[config.mk]
export PLATFORM = asap7
export DESIGN_NAME = enemy_car_mover_flat
export DESIGN_NICKNAME = d
export VERILOG_FILES = /design/src/rtl/enemy_car_if.sv /design/src/rtl/enemy_car_mover.sv /design/src/flat_wrapper.sv
export SDC_FILE = /design/constraint.sdc
export NUM_CORES = 1
export LEC_CHECK = 0
export CAP_MARGIN = 0
export CORE_ASPECT_RATIO = 0.9
export CORE_MARGIN = 2.5
export CORE_UTILIZATION = 58
export CORNER = TC
export CTS_BUF_LIST = BUFx8_ASAP7_75t_R BUFx16f_ASAP7_75t_R
export DETAILED_ROUTE_END_ITERATION = 8
export DONT_BUFFER_PORTS = 1
export GPL_TIMING_DRIVEN = 0
export PLACE_DENSITY_LB_ADDON = 0.25
export REMOVE_ABC_BUFFERS = 1
export SYNTH_ARGS = -nofsm -noshare
export SYNTH_HDL_FRONTEND = slang
export SYNTH_SLANG_ARGS = --single-unit
[constraint.sdc]
# times in ps, capacitances in fF
create_clock -name clk -period 375 [get_ports clk]
set_clock_uncertainty 5 [all_clocks]
set_input_delay 75 -clock clk [delete_from_list [all_inputs] [get_ports clk]]
set_output_delay 75 -clock clk [all_outputs]
set_load 0.5 [all_outputs]
[src/rtl/enemy_car_if.sv]
// Frame-control inputs and drawing outputs of one enemy car.
// The slave side is the mover; the master side drives frame controls.
interface enemy_car_if;
  logic              startOfFrame;
  logic signed [10:0] initialX;
  logic              spawn_en;
  logic [3:0]        speed;
  logic              drift_en;
  logic              collision;
  logic              pause;
  logic signed [10:0] topLeftX;
  logic signed [10:0] topLeftY;
  logic              draw_en;
  logic              active;
  logic              crashing;

  modport master (
    output startOfFrame, initialX, spawn_en, speed,
    output drift_en, collision, pause,
    input  topLeftX, topLeftY, draw_en, active, crashing
  );

  modport slave (
    input  startOfFrame, initialX, spawn_en, speed,
    input  drift_en, collision, pause,
    output topLeftX, topLeftY, draw_en, active, crashing
  );
endinterface

[src/rtl/enemy_car_mover.sv]
// Enemy car position generator: spawn, scroll, drift, crash blink, despawn.
// Y is kept in 18-bit signed fixed point; X in integer pixels.
module enemy_car_mover #(
  parameter int START_Y       = -64,
  parameter int SCREEN_BOTTOM = 480,
  parameter int X_MIN         = 160,
  parameter int X_MAX         = 440,
  parameter int FRAC_BITS     = 6,
  parameter int BASE_STEP     = 64,
  parameter int SPEED_STEP    = 32,
  parameter int CRASH_FRAMES  = 32
) (
  input logic        clk,
  input logic        reset,
  enemy_car_if.slave bus
);

  localparam int CW = $clog2(CRASH_FRAMES);
  localparam logic signed [17:0] Y0 =
    18'(START_Y * (1 << FRAC_BITS));
  localparam logic signed [17:0] Y_END =
    18'(SCREEN_BOTTOM * (1 << FRAC_BITS));
  localparam logic signed [10:0] XL = 11'(X_MIN);
  localparam logic signed [10:0] XH = 11'(X_MAX);
  localparam logic [CW-1:0] CNT_LAST = CW'(CRASH_FRAMES - 1);

  typedef enum logic [1:0] {
    IDLE, MOVE, CRASH
  } state_t;

  state_t             state, state_n;
  logic signed [17:0] yfp, yfp_n, ysum, step;
  logic signed [10:0] x, x_n, nx;
  logic               dir_neg, dir_n;
  logic [CW-1:0]      cnt, cnt_n;
  logic               fev;
  logic signed [10:0] tly;
  logic               draw_q, active_q, crash_q;

  assign bus.topLeftX = x;
  assign bus.topLeftY = tly;
  assign bus.draw_en  = draw_q;
  assign bus.active   = active_q;
  assign bus.crashing = crash_q;

  always_comb begin
    state_n = state;
    yfp_n   = yfp;
    x_n     = x;
    dir_n   = dir_neg;
    cnt_n   = cnt;
    fev     = bus.startOfFrame & ~bus.pause;
    step    = 18'(BASE_STEP)
            + 18'(bus.speed) * 18'(SPEED_STEP);
    ysum    = yfp + step;
    nx      = dir_neg ? x - 11'sd1 : x + 11'sd1;
    unique case (state)
      IDLE: begin
        if (fev && bus.spawn_en) begin
          x_n     = bus.initialX;
          yfp_n   = Y0;
          dir_n   = 1'b0;
          state_n = MOVE;
        end
      end
      MOVE: begin
        // collision freezes position even on a frame edge
        if (bus.collision) begin
          state_n = CRASH;
          cnt_n   = '0;
        end else if (fev) begin
          yfp_n = ysum;
          if (bus.drift_en) begin
            if (nx > XH) begin
              x_n   = XH;
              dir_n = 1'b1;
            end else if (nx < XL) begin
              x_n   = XL;
              dir_n = 1'b0;
            end else begin
              x_n = nx;
            end
          end
          if (ysum >= Y_END) begin
            state_n = IDLE;
            yfp_n   = Y0;
          end
        end
      end
      CRASH: begin
        if (fev) begin
          cnt_n = cnt + 1'b1;
          if (cnt == CNT_LAST) begin
            state_n = IDLE;
            yfp_n   = Y0;
          end
        end
      end
      default: state_n = IDLE;
    endcase
  end

  always_ff @(posedge clk) begin
    if (reset) begin
      state    <= IDLE;
      yfp      <= Y0;
      x        <= XL;
      dir_neg  <= 1'b0;
      cnt      <= '0;
      tly      <= 11'(START_Y);
      draw_q   <= 1'b0;
      active_q <= 1'b0;
      crash_q  <= 1'b0;
    end else begin
      state    <= state_n;
      yfp      <= yfp_n;
      x        <= x_n;
      dir_neg  <= dir_n;
      cnt      <= cnt_n;
      tly      <= 11'(yfp_n >>> FRAC_BITS);
      draw_q   <= (state_n == MOVE)
               | ((state_n == CRASH) & ~cnt_n[2]);
      active_q <= (state_n == MOVE);
      crash_q  <= (state_n == CRASH);
    end
  end

endmodule
[src/flat_wrapper.sv]
// flat-port wrapper written by rule: the top's interface ports become plain ports
module enemy_car_mover_flat 
#(
  parameter int START_Y       = -64,
  parameter int SCREEN_BOTTOM = 480,
  parameter int X_MIN         = 160,
  parameter int X_MAX         = 440,
  parameter int FRAC_BITS     = 6,
  parameter int BASE_STEP     = 64,
  parameter int SPEED_STEP    = 32,
  parameter int CRASH_FRAMES  = 32
)
  (clk, reset, bus_startOfFrame, bus_initialX, bus_spawn_en, bus_speed, bus_drift_en, bus_collision, bus_pause, bus_topLeftX, bus_topLeftY, bus_draw_en, bus_active, bus_crashing);
  enemy_car_if bus_i ();
  input logic clk;
  input logic reset;
  input wire logic [$bits(bus_i.startOfFrame)-1:0] bus_startOfFrame;
  input wire logic [$bits(bus_i.initialX)-1:0] bus_initialX;
  input wire logic [$bits(bus_i.spawn_en)-1:0] bus_spawn_en;
  input wire logic [$bits(bus_i.speed)-1:0] bus_speed;
  input wire logic [$bits(bus_i.drift_en)-1:0] bus_drift_en;
  input wire logic [$bits(bus_i.collision)-1:0] bus_collision;
  input wire logic [$bits(bus_i.pause)-1:0] bus_pause;
  output wire logic [$bits(bus_i.topLeftX)-1:0] bus_topLeftX;
  output wire logic [$bits(bus_i.topLeftY)-1:0] bus_topLeftY;
  output wire logic [$bits(bus_i.draw_en)-1:0] bus_draw_en;
  output wire logic [$bits(bus_i.active)-1:0] bus_active;
  output wire logic [$bits(bus_i.crashing)-1:0] bus_crashing;
  assign bus_i.startOfFrame = bus_startOfFrame;
  assign bus_i.initialX = bus_initialX;
  assign bus_i.spawn_en = bus_spawn_en;
  assign bus_i.speed = bus_speed;
  assign bus_i.drift_en = bus_drift_en;
  assign bus_i.collision = bus_collision;
  assign bus_i.pause = bus_pause;
  assign bus_topLeftX = bus_i.topLeftX;
  assign bus_topLeftY = bus_i.topLeftY;
  assign bus_draw_en = bus_i.draw_en;
  assign bus_active = bus_i.active;
  assign bus_crashing = bus_i.crashing;
  enemy_car_mover #(.START_Y(START_Y), .SCREEN_BOTTOM(SCREEN_BOTTOM), .X_MIN(X_MIN), .X_MAX(X_MAX), .FRAC_BITS(FRAC_BITS), .BASE_STEP(BASE_STEP), .SPEED_STEP(SPEED_STEP), .CRASH_FRAMES(CRASH_FRAMES)) u_core (.clk(clk), .reset(reset), .bus(bus_i));
endmodule
; ---- Word-level counts from Yosys, hierarchy flattened
; Index checks and enable logic that the tools add are counted.
[op_classes]
n_addsub = 5
multipliers = 0
div = 0
n_lt_le_gt_ge = 3
n_eq_ne = 13
n_shift = 0
muxes = 32
n_bitwise = 5
reduce_logical = 9
[op_table]
columns = op, count
row1 = $mux W18, 6
row2 = $mux W11, 7
row3 = $pmux W18 S3, 1
row4 = $pmux W11 S2, 1
row5 = $add A18 B18 Y18, 1
row6 = $ge A18 B16 Y1 const B, 1
row7 = $mux W2, 6
row8 = $reduce_and A6 Y1, 2
row9 = $add A11 B2 Y11 const B, 1
row10 = $gt A11 B10 Y1 const B, 1
row11 = $lt A11 B9 Y1 const B, 1
row12 = $sub A11 B2 Y11 const B, 1
row13 = $add A7 B9 Y10 const A, 1
row14 = $mux W5, 2
row15 = $pmux W5 S2, 1
row16 = $ne A2 B1 Y1 const B, 4
row17 = $mux W1, 6
row18 = $ne A2 B2 Y1 const B, 3
row19 = $pmux W2 S3, 1
row20 = $add A5 B1 Y5 const B, 1
row21 = $eq A5 B5 Y1 const B, 1
row22 = $reduce_and A5 Y1, 1
row23 = $eq A2 B1 Y1 const B, 2
row24 = $eq A2 B2 Y1 const B, 2
row25 = other kinds (10), 13
[word_totals]
reg_bits = 40
latch_bits = 0
ram_bits = 0
romBits = 0
input_bits = 22
output_inout_bits = 25
wordCells = 77
memories = 0

; ---- Longest topological paths before layout
; Gate-level depths: netlist of run 1.
[logic_depth]
depth_word = 10
mapped_depth = 12
ltp_nobuf = 10

; ---- Worst setup path after synthesis of run 1
; OpenSTA, ideal clock, no wires.
[synth_path]
kind = reg-to-reg
from = register u_core.dir_neg
to = register u_core.x[7], in the netlist u_core.bus.topLeftX[7]
setup_time_ps = 20.4
arrival_ps = 387.6
required_time_ps = 349.6
path_slack_ps = -38.0
stages_incl_launch_ff = 13
n_path_buf = 2
period_less_slack_ps = 413.0
path_cell_list = DFFHQNx1 -> INVx1 -> BUFx2 -> FAx1 -> AND4x1 -> OA21x2 -> AND4x1 -> OR3x1 -> NAND2x1 -> OR3x1 -> BUFx3 -> NAND3x1 -> AO221x1
[synth_via]
elab_chain_len = 8
word_cells_on_any_way = 9
classes_between = order compare (2) / mux (7)
[synth_lines]
columns = element, line
row1 = "start, declared", enemy_car_mover.sv:34  ; logic dir_neg, dir_n;
row2 = "start signal, assigned", enemy_car_mover.sv:118  ; dir_neg <= dir_n;
row3 = $mux W11 (*), enemy_car_mover.sv:56  ; nx = dir_neg ? x - 11'sd1 : x + 11'sd1;
row4 = $lt A11 B9 Y1, enemy_car_mover.sv:77  ; end else if (nx < XL) begin
row5 = $mux W11, enemy_car_mover.sv:77
row6 = $mux W11 (*), enemy_car_mover.sv:74  ; if (nx > XH) begin
row7 = $mux W11 (*), enemy_car_mover.sv:73  ; if (bus.drift_en) begin
row8 = $mux W11 (*), enemy_car_mover.sv:71  ; end else if (fev) begin
row9 = $mux W11 (*), enemy_car_mover.sv:68  ; if (bus.collision) begin
row10 = $pmux W11 S2 (*), enemy_car_mover.sv:57  ; unique case (state)
row11 = "end signal, assigned", enemy_car_mover.sv:117  ; x <= x_n;
row12 = "end, declared", enemy_car_mover.sv:33  ; logic signed [10:0] x, x_n, nx;
; Mark *: on every way between the ends. The rest lies on a longest branch, timed or not. The select of a mux whose other input is x is not followed.
; A chain may end at the register's enable or synchronous reset.

; ---- Worst setup path after layout of run 1
[layout_path]
from = register u_core.x[0], in the netlist u_core.bus.topLeftX[0]
to = register u_core.x[7], in the netlist u_core.bus.topLeftX[7]
[layout_via]
elab_chain_len = 9
word_cells_on_any_way = 11
classes_between = add/sub (2) / order compare (2) / mux (7)
[layout_lines]
columns = element, line
row1 = $add A11 B2 Y11 or $sub A11 B2 Y11 (tied branches), enemy_car_mover.sv:56
row2 = $mux W11 (*), enemy_car_mover.sv:56
row3 = $lt A11 B9 Y1, enemy_car_mover.sv:77
row4 = $mux W11, enemy_car_mover.sv:77
row5 = $mux W11 (*), enemy_car_mover.sv:74
row6 = $mux W11 (*), enemy_car_mover.sv:73
row7 = $mux W11 (*), enemy_car_mover.sv:71
row8 = $mux W11 (*), enemy_car_mover.sv:68
row9 = $pmux W11 S2 (*), enemy_car_mover.sv:57
; Marked as above.

==> results.sh, run 1 <==
export IMPL_outcome="complete, but fails checks"
export IMPL_failed_checks="negative setup slack"
export IMPL_fp_row_count=29
export IMPL_finalSetupViolCount=7
export IMPL_ys_warn_count=1
export IMPL_postSynthAreaPerCell_um2=0.116
export IMPL_critPathRequiredTime_ps=404
export IMPL_power_density_nw_per_um2=5500
export IMPL_tightest_slew_ps=134
export IMPL_cts_root_buffer="BUFx8_ASAP7_75t_R"
export IMPL_max_cap_violations=0
export IMPL_wl_um=921
export IMPL_clockBufferDepth=2
export IMPL_ant_nets=0
export IMPL_cts_tree="done"
export IMPL_headroom_to_the_max_slew_limit_pct=58.2
export IMPL_route_detailed_drc=0
export IMPL_unrepaired_setup_endpoints_after_global_routing="true"
export IMPL_top_signal_layer_used="M5"
export IMPL_grt_start_max_net_pins=20
export IMPL_worst_skew_pair_late_latency_ps=47
export IMPL_dpl_hpwl_um=672
export IMPL_wl_per_cell_um=2.24
export IMPL_power_ir_vdd_worst_uv=2460
export IMPL_worst_path_class_setup="reg -> reg"
export IMPL_cp_max_fo=7
export IMPL_cp_arrival_ps=408
export IMPL_tritoncts_num_buffers=5
export IMPL_clk_pin_slew_ps=14
export IMPL_most_frequent_standard_cell_in_the_layout_excluding_fill_and_tap_cells="INVx1_ASAP7_75t_R"
export IMPL_route_m4_wl_um=118
export IMPL_timing_fmax_mhz=2640
export IMPL_grt_first_pass_wirelength_mm=1.45
export IMPL_place_gp_congestion=0.562
export IMPL_post_synth_inst_count=371
export IMPL_final_hold_violation_count=0
export IMPL_stdcell_area_um2=44.2
export IMPL_hold_worst_slack_ps=17.4
export IMPL_final_period_utilization_pct=101
export IMPL_finalCriticalPeriod_ps=378
export IMPL_final_cell_mix="33 x INVx1_ASAP7_75t_R, 32 x DFFHQNx1_ASAP7_75t_R, 29 x OA21x2_ASAP7_75t_R"
export IMPL_ys_seq_area_share_pct=22.4
export IMPL_synth_async_sr_flop_share_pct=0
export IMPL_vias_per_cell=7.77
export IMPL_initial_core_util_pct=60.9
export IMPL_post_route_worst_setup_slack_ps=-3.42
export IMPL_critPathLaunchType="flip-flop"
export IMPL_layout_drive_gt1_share_pct=35.3
export IMPL_io_pin_count=47
export IMPL_timing_hold_worst_class="in -> reg"
export IMPL_yosysUniqueCellTypes=41
export IMPL_grt_overflow_total=0
export IMPL_grt_pass1_vias=2897
export IMPL_grt_usage_pct=5.89
export IMPL_dp_slack_ps=-192
export IMPL_capturing_element_type_of_the_critical_path="flip-flop"
export IMPL_insertedDiodeCount=0
export IMPL_yosys_most_used_dff="DFFHQNx1_ASAP7_75t_R"
export IMPL_fin_nets=378
export IMPL_leakagePower_nw=43.0
export IMPL_mappedNetlistArea_um2=43.0
export IMPL_design_die_area_um2=185
export IMPL_fp_dieH_um=13.2
export IMPL_detailedRoute_firstPassIterationCount=4
export IMPL_area_growth_pct=2.89
export IMPL_drtIter0Drc=123
export IMPL_post_dp_cell_area_um2=42.1
export IMPL_routedLengthm2_um=357
export IMPL_tritoncts_num_sinks=33
export IMPL_synth_seq_cells=33
export IMPL_h_tree_depth=2
export IMPL_route_vias_total=3200
export IMPL_fp_coreArea_um2=70.6
export IMPL_m3WireLength_um=397
export IMPL_report_final_slew_viol_count=0
export IMPL_dieWidth_um=14.1
export IMPL_io_buffers=0
[path summary, 6_finish.rpt]
check                                       startpoint                     end  slack, ps  cells past startpoint
worst max register to register  u_core.bus.topLeftX[0]  u_core.bus.topLeftX[7]         -3                     11
worst max-delay path            u_core.bus.topLeftX[0]  u_core.bus.topLeftX[7]         -3                     11
worst min-delay path                             reset           u_core.cnt[3]         17                      1
worst min register to register           u_core.cnt[3]           u_core.cnt[3]         66                      2
[state kept, by name (all words and copies together) (netlist names)]
register             cells
u_core.bus.active        1
u_core.bus.crashing      1
u_core.bus.draw_en       1
u_core.bus.topLeftX     11
u_core.cnt               5
u_core.dir_neg           1
u_core.yfp              13
[timing repair]
| item | CTS | global route |
|---|---|---|
| gates cloned | 1 | 0 |
| hold buffers | 0 | 0 |
| gates resized for setup | 8 | 2 |
| setup buffers | 8 | 0 |
| setup endpoints to repair | 10 | 20 |
| pin swaps | 3 | 5 |
[routing by layer]
| metal | up-vias | global-route usage, % |
|---|---|---|
| M1 | 1260 | - |
| M2 | 1722 | 14.0 |
| M3 | 187 | 10.1 |
| M4 | 31 | 2.84 |
| M5 | 0 | 1.98 |
| M6 | 0 | 0 |
| M7 | - | 0 |
[through the flow]
stage,instances,utilization (%),setup TNS [ps],power (mW)
floorplan,338,-,-1248,0.150
global placement,396,59.6,-1817,0.154
detailed placement,396,59.6,-1852,0.154
CTS,412,62.5,-3.41,0.243
global route,412,62.6,-112,0.250
finish,412,62.6,-7.22,0.243
[Yosys cell counts (all sizes together), types with 3 or more instances]
cell / n / share of area, %
AND2: 15 / 3.2
AND3: 19 / 3.9
AND4: 13 / 3.1
AO21: 18 / 3.7
AO211: 3 / 1.6
AO221: 9 / 3.1
AO32: 6 / 1.6
AOI21: 4 / 1.1
BUF: 33 / 6.0
DFFHQN: 33 / 22
INV: 43 / 4.6
MAJ: 3 / 0.92
NAND2: 21 / 4.4
NOR2: 17 / 3.5
OA21: 29 / 6.9
OA211: 12 / 3.3
OAI21: 9 / 2.4
OR2: 11 / 2.2
OR3: 20 / 4.1
OR4: 16 / 3.8
XNOR2: 18 / 6.8
[power by group]
group / internal (mW) / leakage, nW / switching, mW / total (mW)
clock network: 0.0547 / 1.46 / 0.0353 / 0.0900
registers: 0.108 / 7.26 / 0.00513 / 0.114
logic: 0.0193 / 34.2 / 0.0204 / 0.0398
[area by class of cell]
| type | count | area, um^2 |
|---|---|---|
| fill | 387 | 26.4 |
| clock inverter | 1 | 0.0437 |
| timing repair buffer | 8 | 0.758 |
| sequential | 33 | 9.64 |
| tap | 58 | 1.69 |
| clock buffer | 6 | 1.05 |
| inverter | 43 | 2.07 |
| multi-input combinational | 263 | 29.0 |
[worst max-delay path: stages (launching register included)]
cell and delay [ps]:
DFFHQNx1_ASAP7_75t_R 58, INVx2_ASAP7_75t_R 21, FAx1_ASAP7_75t_R 35, BUFx3_ASAP7_75t_R 30, INVx2_ASAP7_75t_R 7, OR4x1_ASAP7_75t_R 42, AND3x1_ASAP7_75t_R 24, OR4x1_ASAP7_75t_R 39
AOI22x1_ASAP7_75t_R 17, AOI21x1_ASAP7_75t_R 26, OAI21x1_ASAP7_75t_R 26, AO221x1_ASAP7_75t_R 33
[kinds of logic after synthesis]
family | count (synthesis) | share of synthesized area, %
XOR/XNOR | 19 | 7.19
AO/OA/AOI/OAI | 100 | 27.8
flip-flops | 33 | 22.4
AND/OR/NAND/NOR | 138 | 30.2
adder cells (fa/ha/maj) | 5 | 1.87
buffers and inverters | 76 | 10.6
Note: power is estimated with default switching activity, not from simulation.
==> inputs of run 2 (changes only) <==
--- a/config.mk
+++ b/config.mk
@@ -14,7 +14,7 @@
 export DETAILED_ROUTE_END_ITERATION = 8
 export DONT_BUFFER_PORTS = 1
 export GPL_TIMING_DRIVEN = 0
-export PLACE_DENSITY_LB_ADDON = 0.25
+export PLACE_DENSITY = 0.79
 export REMOVE_ABC_BUFFERS = 1
 export SYNTH_ARGS = -nofsm -noshare
 export SYNTH_HDL_FRONTEND = slang
==> run 2 against run 1 <==
Against the previous run:
- the run still ends with negative setup slack unresolved
- highest routed layer unchanged
- first-iteration DRC count increased by 2.4%
- final cell count increased by 0.97%
- sequential power hardly changed
- largest cell class unchanged
- routed wire length grew 2.6%
- via count increased by 3.9%
- non-clock buffer count rose by 3
- register-to-register slack is essentially flat
- flip-flop and latch count is the same
- critical path depth is 1 lower
- total power rose by 5.1%
==> results.sh, run 2 (synthesis results as in run 1) <==
export IMPL_routedLengthm2_um=341
export IMPL_route_detailed_drc=0
export IMPL_dpl_hpwl_um=701
export IMPL_largest_register_ff_count=13
export IMPL_h_tree_depth=2
export IMPL_register_bank_with_the_most_flops="u_core.yfp"
export IMPL_critPathSlowestCell="DFFHQNx1_ASAP7_75t_R"
export IMPL_global_route_peak_usage_layer="M2"
export IMPL_grt_overflow_total=0
export IMPL_grt_usage_pct=5.97
export IMPL_hold_buffers=0
export IMPL_headroom_to_the_max_slew_limit_pct=59.9
export IMPL_place_gp_congestion=0.541
export IMPL_power_density_nw_per_um2=5720
export IMPL_grt_pass1_vias=3064
export IMPL_outcome="complete, but fails checks"
export IMPL_grt_start_max_net_pins=20
export IMPL_timing_critical_path_slowest_cell_delay_ps=58
export IMPL_tritoncts_num_buffers=5
export IMPL_io_buffers=0
export IMPL_timing_reg2reg_setup_slack_ps=-4
export IMPL_fp_coreArea_um2=70.6
export IMPL_capturing_element_type_of_the_critical_path="flip-flop"
export IMPL_finalCriticalPeriod_ps=379
export IMPL_max_cap_violations=0
export IMPL_leakagePower_nw=43.8
export IMPL_ant_nets=0
export IMPL_timing_critical_path_buf_inv=1
export IMPL_route_vias_total=3324
export IMPL_route_m4_wl_um=122
export IMPL_critical_path_cell_chain="INVx2 -> FAx1 -> OR4x1 -> NAND2x1 -> NAND2x1 -> AO32x1 -> OA22x2 -> OR3x2 -> AO32x1 -> OA21x2"
export IMPL_unrepaired_setup_endpoints_after_global_routing="true"
export IMPL_timing_fmax_mhz=2640
export IMPL_cts_root_buffer="BUFx8_ASAP7_75t_R"
export IMPL_final_hold_violation_count=0
export IMPL_detailedRoute_firstPassIterationCount=4
export IMPL_m3WireLength_um=430
export IMPL_critPathRequiredTime_ps=414
export IMPL_grt_first_pass_wirelength_mm=1.47
export IMPL_tightest_slew_ps=128
export IMPL_timing_hold_worst_class="in -> reg"
export IMPL_area_growth_pct=4.04
export IMPL_n_fill_cell=392
export IMPL_critPathLaunchType="flip-flop"
export IMPL_grt_use_m3_pct=11.1
export IMPL_cp_arrival_ps=418
export IMPL_finalPower_uw=256
export IMPL_design_die_area_um2=185
export IMPL_layout_drive_gt1_share_pct=36.3
export IMPL_vias_per_cell=7.99
export IMPL_cp_max_fo=6
export IMPL_final_cell_mix="32 x INVx1_ASAP7_75t_R, 32 x DFFHQNx1_ASAP7_75t_R, 29 x OA21x2_ASAP7_75t_R"
export IMPL_initial_core_util_pct=60.9
export IMPL_wl_per_cell_um=2.27
export IMPL_grtUsagem2_pct=13.1
export IMPL_worst_path_dominant_cell_family="simple AND/OR/NAND/NOR gates"
export IMPL_power_ir_vdd_worst_uv=2240
export IMPL_fin_nets=381
export IMPL_dieWidth_um=14.1
export IMPL_report_final_slew_viol_count=0
export IMPL_worst_path_class_setup="reg -> reg"
export IMPL_fp_row_count=29
export IMPL_post_route_worst_setup_slack_ps=-3.77
export IMPL_io_pin_count=47
export IMPL_cts_tree="done"
export IMPL_clockBufferDepth=2
export IMPL_drtIter0Drc=126
export IMPL_wl_um=945
export IMPL_final_period_utilization_pct=101
export IMPL_finish_utilization_pct=63.3
export IMPL_finalSetupViolCount=6
export IMPL_insertedDiodeCount=0
export IMPL_globalRoutem4Util_pct=2.80
export IMPL_failed_checks="negative setup slack"
export IMPL_worst_skew_pair_late_latency_ps=48
export IMPL_fp_dieH_um=13.2
export IMPL_tritoncts_num_sinks=33
export IMPL_clk_pin_slew_ps=15
## run 2: final timing paths
| check | endpoint | start | cells past startpoint |
|---|---|---|---|
| hold reg to reg | u_core.cnt[3] | u_core.cnt[3] | 2 |
| hold / removal | u_core.cnt[4] | reset | 1 |
| setup reg to reg | u_core.bus.topLeftX[4] | u_core.bus.topLeftX[0] | 10 |
| setup / recovery | u_core.bus.topLeftX[4] | u_core.bus.topLeftX[0] | 10 |
## run 2: repair_timing
item                                    CTS  global route
endpoints found under the setup margin   10            19
setup buffers                             9             2
gates cloned                              1             0
pin swaps                                 9            15
resized for setup                         7             3
## run 2: layout make-up
| class | instances | area, um^2 | area share (%) |
|---|---|---|---|
| clock inverter | 1 | 0.0583 | 0.130 |
| sequential | 33 | 9.64 | 21.6 |
| tap | 58 | 1.69 | 3.78 |
| timing repair buffer | 11 | 1.02 | 2.28 |
| inverter | 43 | 2.07 | 4.63 |
| clock buffer | 7 | 1.22 | 2.74 |
| multi-input combinational | 263 | 29.0 | 64.9 |
## run 2: report_power, final
group	total [mW]	switching (mW)	internal, mW	leakage [nW]
clock network	0.102	0.0383	0.0637	1.72
logic	0.0402	0.0206	0.0196	34.8
registers	0.113	0.00517	0.108	7.26
total	0.256	0.0641	0.192	43.8
## run 2: routing by layer
layer  vias to the layer above  part of all wire [%]
M6                           0                     0
M5                           0                   5.3
M4                          36                    13
M3                         227                    46
M7                           -                     0
M2                        1795                    36
M1                        1266                     -
## run 2: stage by stage
| stage | instance area [um^2] | hold slack, ps | setup slack, ps | TNS (ps) | cells |
|---|---|---|---|---|---|
| after floorplan | 40.4 | 61.9 | -133 | -1248 | 338 |
| after global placement | 42.1 | 65.0 | -190 | -1824 | 396 |
| after detailed placement | 42.1 | 65.8 | -191 | -1852 | 396 |
| after CTS | 44.4 | 15.7 | -0.608 | -1.36 | 414 |
| after global routing | 44.7 | 14.4 | -15.1 | -112 | 416 |
| final | 44.7 | 16.4 | -3.77 | -17.4 | 416 |
